`src/rtl/smult_acc.sv`:
```
// Accumulates signed multiplier products into groups and emits a rounded,
// saturated N-bit fixed-point result through a valid/ready output register.
module smult_acc #(
    parameter int unsigned N     = 8,
    parameter int unsigned ACC_W = 2*N+4,
    parameter int unsigned FRAC  = N-1
) (
    input  logic           clk,
    input  logic           n_reset,
    input  logic           in_valid,
    input  logic [2*N-1:0] product,
    input  logic           clear,
    input  logic           last,
    output logic           in_ready,
    output logic           out_valid,
    input  logic           out_ready,
    output logic [N-1:0]   out_data,
    output logic           out_sat,
    output logic [7:0]     out_count
);

    localparam int unsigned PW = 2*N;
    localparam int unsigned SW = ACC_W+1;
    localparam int unsigned HW = SW-N+1;

    localparam logic [ACC_W-1:0] ACC_MAX  = {1'b0, {(ACC_W-1){1'b1}}};
    localparam logic [ACC_W-1:0] ACC_MIN  = {1'b1, {(ACC_W-1){1'b0}}};
    localparam logic [N-1:0]     OUT_MAX  = {1'b0, {(N-1){1'b1}}};
    localparam logic [N-1:0]     OUT_MIN  = {1'b1, {(N-1){1'b0}}};
    localparam logic [SW-1:0]    RND_HALF = {{(SW-1){1'b0}}, 1'b1} << (FRAC-1);

    logic signed [ACC_W-1:0] acc;
    logic                    sat;
    logic [7:0]              cnt;

    logic                    accept;
    logic signed [SW-1:0]    sum_w;
    logic                    sum_ovf;
    logic signed [ACC_W-1:0] sum_cl;
    logic signed [SW-1:0]    rnd_w;
    logic signed [SW-1:0]    shf_w;
    logic [HW-1:0]           hi;
    logic                    res_clip;
    logic [N-1:0]            res;
    logic                    sat_nxt;
    logic [7:0]              cnt_base;
    logic [7:0]              cnt_nxt;

    assign in_ready = !out_valid || out_ready;
    assign accept   = in_valid && in_ready;

    // Accumulate one guard bit wide, then clamp back into the ACC_W range.
    always_comb begin
        sum_w    = '0;
        sum_ovf  = 1'b0;
        sum_cl   = '0;
        rnd_w    = '0;
        shf_w    = '0;
        hi       = '0;
        res_clip = 1'b0;
        res      = '0;
        sat_nxt  = 1'b0;
        cnt_base = '0;
        cnt_nxt  = '0;

        sum_w   = (clear ? {SW{1'b0}} : {acc[ACC_W-1], acc})
                + {{(SW-PW){product[PW-1]}}, product};
        sum_ovf = sum_w[SW-1] ^ sum_w[SW-2];
        if (!sum_ovf)
            sum_cl = sum_w[ACC_W-1:0];
        else
            sum_cl = sum_w[SW-1] ? ACC_MIN : ACC_MAX;
        sat_nxt = (!clear && sat) || sum_ovf;

        // Round half toward +inf, then drop the fractional bits.
        rnd_w    = {sum_cl[ACC_W-1], sum_cl} + RND_HALF;
        shf_w    = rnd_w >>> FRAC;
        hi       = shf_w[SW-1:N-1];
        res_clip = !((&hi) || !(|hi));
        if (res_clip)
            res = shf_w[SW-1] ? OUT_MIN : OUT_MAX;
        else
            res = shf_w[N-1:0];

        cnt_base = clear ? 8'd0 : cnt;
        cnt_nxt  = (cnt_base == 8'hFF) ? cnt_base : cnt_base + 8'd1;
    end

    always_ff @(posedge clk or negedge n_reset) begin
        if (!n_reset) begin
            acc       <= '0;
            sat       <= 1'b0;
            cnt       <= '0;
            out_valid <= 1'b0;
            out_data  <= '0;
            out_sat   <= 1'b0;
            out_count <= '0;
        end else begin
            if (out_valid && out_ready)
                out_valid <= 1'b0;
            if (accept) begin
                if (last) begin
                    out_valid <= 1'b1;
                    out_data  <= res;
                    out_sat   <= sat_nxt || res_clip;
                    out_count <= cnt_nxt;
                    acc       <= '0;
                    sat       <= 1'b0;
                    cnt       <= '0;
                end else begin
                    acc       <= sum_cl;
                    sat       <= sat_nxt;
                    cnt       <= cnt_nxt;
                end
            end
        end
    end

endmodule

```
`config.mk`:
```
export PLATFORM = asap7
export DESIGN_NAME = smult_acc
export DESIGN_NICKNAME = d
export VERILOG_FILES = /design/src/rtl/smult_acc.sv
export SDC_FILE = /design/constraint.sdc
export NUM_CORES = 1
export LEC_CHECK = 0
export BUFFER_PORTS_ARGS = -buffer_cell BUFx2_ASAP7_75t_R
export CAP_MARGIN = 20
export CORE_ASPECT_RATIO = 0.6
export CORE_UTILIZATION = 35
export CORNER = WC
export DETAILED_ROUTE_END_ITERATION = 7
export GPL_ROUTABILITY_DRIVEN = 0
export PLACE_DENSITY = 0.55
export SYNTH_ARGS = -nofsm -noshare
export SYNTH_HDL_FRONTEND = slang
export SYNTH_SLANG_ARGS = --single-unit
```
`constraint.sdc`:
```
# times in ps, capacitances in fF
create_clock -name clk -period 2270 [get_ports clk]
set_input_delay 113.5 -clock clk [delete_from_list [all_inputs] [get_ports clk]]
set_output_delay 113.5 -clock clk [all_outputs]
set_load 0.5 [all_outputs]
```
==> impl_metrics.csv <==
group,metric,value,unit
synth,ys_seq_elements,47,
floorplan,pin_count,41,
setup_path,r2r_slack,876,ps
timing,max_freq,682,MHz
timing,hold_viol_final,0,
worst_hold_path,min_path_type,"in -> async",
global_routing,grt_pass1_vias,5286,
setup_path,startpoint,"clear",
setup_path,crit_fanout,33,
power,p_leak,792,nW
layout,area_delta_synth_final,7.95,%
layout,final_common_cell,"INVx1",
floorplan,fp.dieW,21.1,um
setup_path,required,2331,ps
setup_path,critPathLaunchType,"input pin",
layout,mostFrequentLayoutCells,"56 x INVx1, 47 x DFFASRHQNx1, 47 x TIEHIx1, 45 x BUFx2, 40 x AO21x1",
drt,drt-initial-drc-count,187,
setup_path,worstPathCellList,"BUFx3, INVx1, BUFx2, AO32x1, AOI22x1, AO211x2, AO21x1, OA21x2, OAI22x1, AO21x1, FAx1, BUFx2, INVx1, OR3x1, AOI22x1, OR3x1, OR4x1, OR4x1, AOI211x1, OA31x2, AO31x2",
power,powerDensity,1300,nW/um^2
synth,avgSynthCellArea,0.129,um^2
cts,cts_setup_buffers,0,
setup_path,endpoint,"out_data[4]$_DFFE_PN0P_",
cts,numCtsBuffers,5,
cts,clkTransAtPathRegs,46,ps
timing,setup-tns-final,0,ps
synth,netlist_instances,592,
timing,drv_slew,0,
setup_path,path_delay_family,"compound AO/OA/AOI/OAI gates",
cts,root_buffer,"BUFx4",
setup_path,crit_cells,21,
setup_path,worstSetupPathType,"in -> reg",
setup_path,worst_path_largest_cell_delay,196,ps
floorplan,die_area,284,um^2
cts,ctsLongestPathBuffers,2,
setup_path,timing.rr.start,"acc[7]$_DFFE_PN0P_",
layout,diodes,0,
timing,worstMarginPinSlew,254,ps
global_routing,grt_start_max_net_pins,34,
synth,yosysUniqueCellTypes,44,
layout,multi_input_area,53.3,um^2
job,drv_cap,0,
global_routing,gr-total-overflow,0,
synth,async_flop_share,100,%
drt,drc,0,
synth,yosys_warnings,1,
synth,netlist_area,76.6,um^2
power,p_total,0.108,mW
layout,ff_latch_area,17.8,um^2
global_routing,gr-usage-all-layers,8.08,%
run_status,outcome,"complete, no violations",
setup_path,cpMaxStageDelayCell,"FAx1",
cts,hold_buffers,0,
cts,cts.sinks,47,
floorplan,die_y,13.5,um
timing,layout_min_cycle_time,1467,ps
setup_path,r2r_end,"out_data[4]$_DFFE_PN0P_",
cts,clock_latency,89,ps
placed_design,io_buffers,40,
floorplan,num_rows,42,
timing,rsz0062_at_grt,"no",
drt,wl_per_cell,2.56,um
global_routing,grt_pass1_wl,2920,um
cts,htree_levels,2,
floorplan,core_area,216,um^2
floorplan,start_util,35.5,%
drt,postRouteAntennaNets,0,
drt,vias_per_cell,8.19,
cts,cts_tree,"done",
setup_path,critPathArrivalTime,1528,ps
timing,min_period_over_period,64.6,%
timing,relSlewSlack,20.6,%
layout,nets,680,
drt,vias,6066,
setup_path,r2r_cells,20,
setup_path,cp-end-kind,"flop",
cts,post_cts_resized,0,
setup_path,crit_buf_inv,5,
drt,wirelength,1900,um
synth,synthFlopType,"DFFASRHQNx1",
synth,seq_area_frac_synth,23.2,%
timing,fin_skew,6.88,ps
timing,setup_violations,0,
power,ir_drop,0.000406,V
layout,drive_gt1_share,35.6,%
layout,fillers,1032,
drt,drtPass1Iterations,5,
placed_design,dp_hpwl,1500,um
-- how the worst min path moves through the flow --
stage | end | slack [ps] | depth (start not counted) | startpoint
floorplan | acc[19]$_DFFE_PN0P_ | 78 | 1 | acc[19]$_DFFE_PN0P_
global placement | acc[19]$_DFFE_PN0P_ | 81 | 1 | acc[19]$_DFFE_PN0P_
detailed placement | out_data[7]$_DFFE_PN0P_ | 84 | 1 | out_data[7]$_DFFE_PN0P_
CTS | acc[10]$_DFFE_PN0P_ | 42 | 1 | n_reset
global route | acc[10]$_DFFE_PN0P_ | 39 | 1 | n_reset
finish | acc[10]$_DFFE_PN0P_ | 37 | 1 | n_reset
-- metrics by stage --
step	worst slack [ps]	std cells	util [%]	hold slack, ps	cell area (um^2)
after floorplan	1071	638	-	78.1	78.7
after global placement	768	733	37.8	80.9	81.6
after detailed placement	733	733	37.8	83.8	81.6
after CTS	828	741	38.3	41.5	82.7
after global routing	767	741	38.3	39.5	82.7
final	803	741	38.3	36.9	82.7
-- cells in the mapped netlist, types with 3 or more instances --
library cell | count | area share [%]
INVx2 | 3 | 0.23
AOI221x1 | 4 | 1.1
OR5x1 | 4 | 0.61
BUFx2 | 29 | 2.8
INVx1 | 56 | 3.2
OA211x2 | 27 | 4.1
OR3x1 | 33 | 3.8
BUFx6f | 4 | 0.76
OR4x1 | 14 | 1.9
NOR3x1 | 9 | 1.9
AOI211x1 | 8 | 1.8
AO31x2 | 11 | 3.3
AOI22x1 | 4 | 0.76
AO211x2 | 13 | 4.0
OA31x2 | 5 | 1.4
OAI21x1 | 15 | 2.3
AND2x2 | 29 | 3.3
OR2x2 | 20 | 2.3
NAND2x1 | 37 | 4.2
AO221x1 | 6 | 1.1
MAJx2 | 5 | 0.86
AO22x1 | 13 | 2.2
AO21x1 | 40 | 4.6
AO32x1 | 7 | 1.1
NAND3x1 | 6 | 1.3
AOI21x1 | 13 | 2.0
AND4x1 | 6 | 0.80
OA21x2 | 28 | 3.7
NOR2x1 | 22 | 2.5
DFFASRHQNx1 | 47 | 23
XNOR2x2 | 22 | 4.6
OAI22x1 | 9 | 1.7
XOR2x2 | 10 | 2.1
AND3x1 | 19 | 2.2
-- where the power goes --
| group | leakage, nW | switching, mW | internal [mW] |
|---|---|---|---|
| clock network | 16.2 | 0.00732 | 0.00510 |
| registers | 103 | 0.00442 | 0.0215 |
| logic | 672 | 0.0368 | 0.0317 |
-- area by class of cell --
class	count	share of cell area, %
Clock inverter	2	0.511
Sequential cell	47	21.5
Clock buffer	6	0.863
Inverter	59	3.17
Tie cell	47	2.48
Timing Repair Buffer	46	4.07
Tap cell	84	2.96
Multi-Input combinational cell	450	64.4
-- worst reg2reg max path, stage delays in order (launching register included) --
cell and delay (ps):
DFFASRHQNx1 144, OR3x1 72, AOI22x1 27, AND4x2 78
NOR2x1 41, AO211x2 52, AO21x1 37, OA21x2 39
OAI22x1 21, AO21x1 41, FAx1 198, BUFx2 100
INVx1 80, OR3x1 44, AOI22x1 23, OR3x1 46
OR4x1 79, OR4x1 89, AOI211x1 46, OA31x2 76
AO31x2 39
-- layer usage --
layer	GRT usage [%]	wire length, um	vias to the layer above
M7	0	0	-
M6	0	3	0
M5	0.908	27	2
M4	3.06	224	47
M3	13.5	770	381
M2	22.0	872	3409
M1	-	-	2227
-- logic make-up (layout without fill, tap and decap cells) --
group	after synthesis	count (layout)	synth area share [%]
AO/OA/AOI/OAI	207	207	36.0
XOR/XNOR	32	32	6.70
adder cells (fa/ha/maj)	7	7	1.39
buffers and inverters	94	113	7.17
flip-flops	47	47	23.2
other	1	47	0.0571
AND/OR/NAND/NOR	204	204	25.5
-- registers in the layout, indices dropped and copies added (netlist names) --
name and count:
acc 20, cnt 8, out_count 8, out_data 8, out_sat 1, out_valid 1, sat 1
Note: power is estimated with default switching activity, not from simulation.
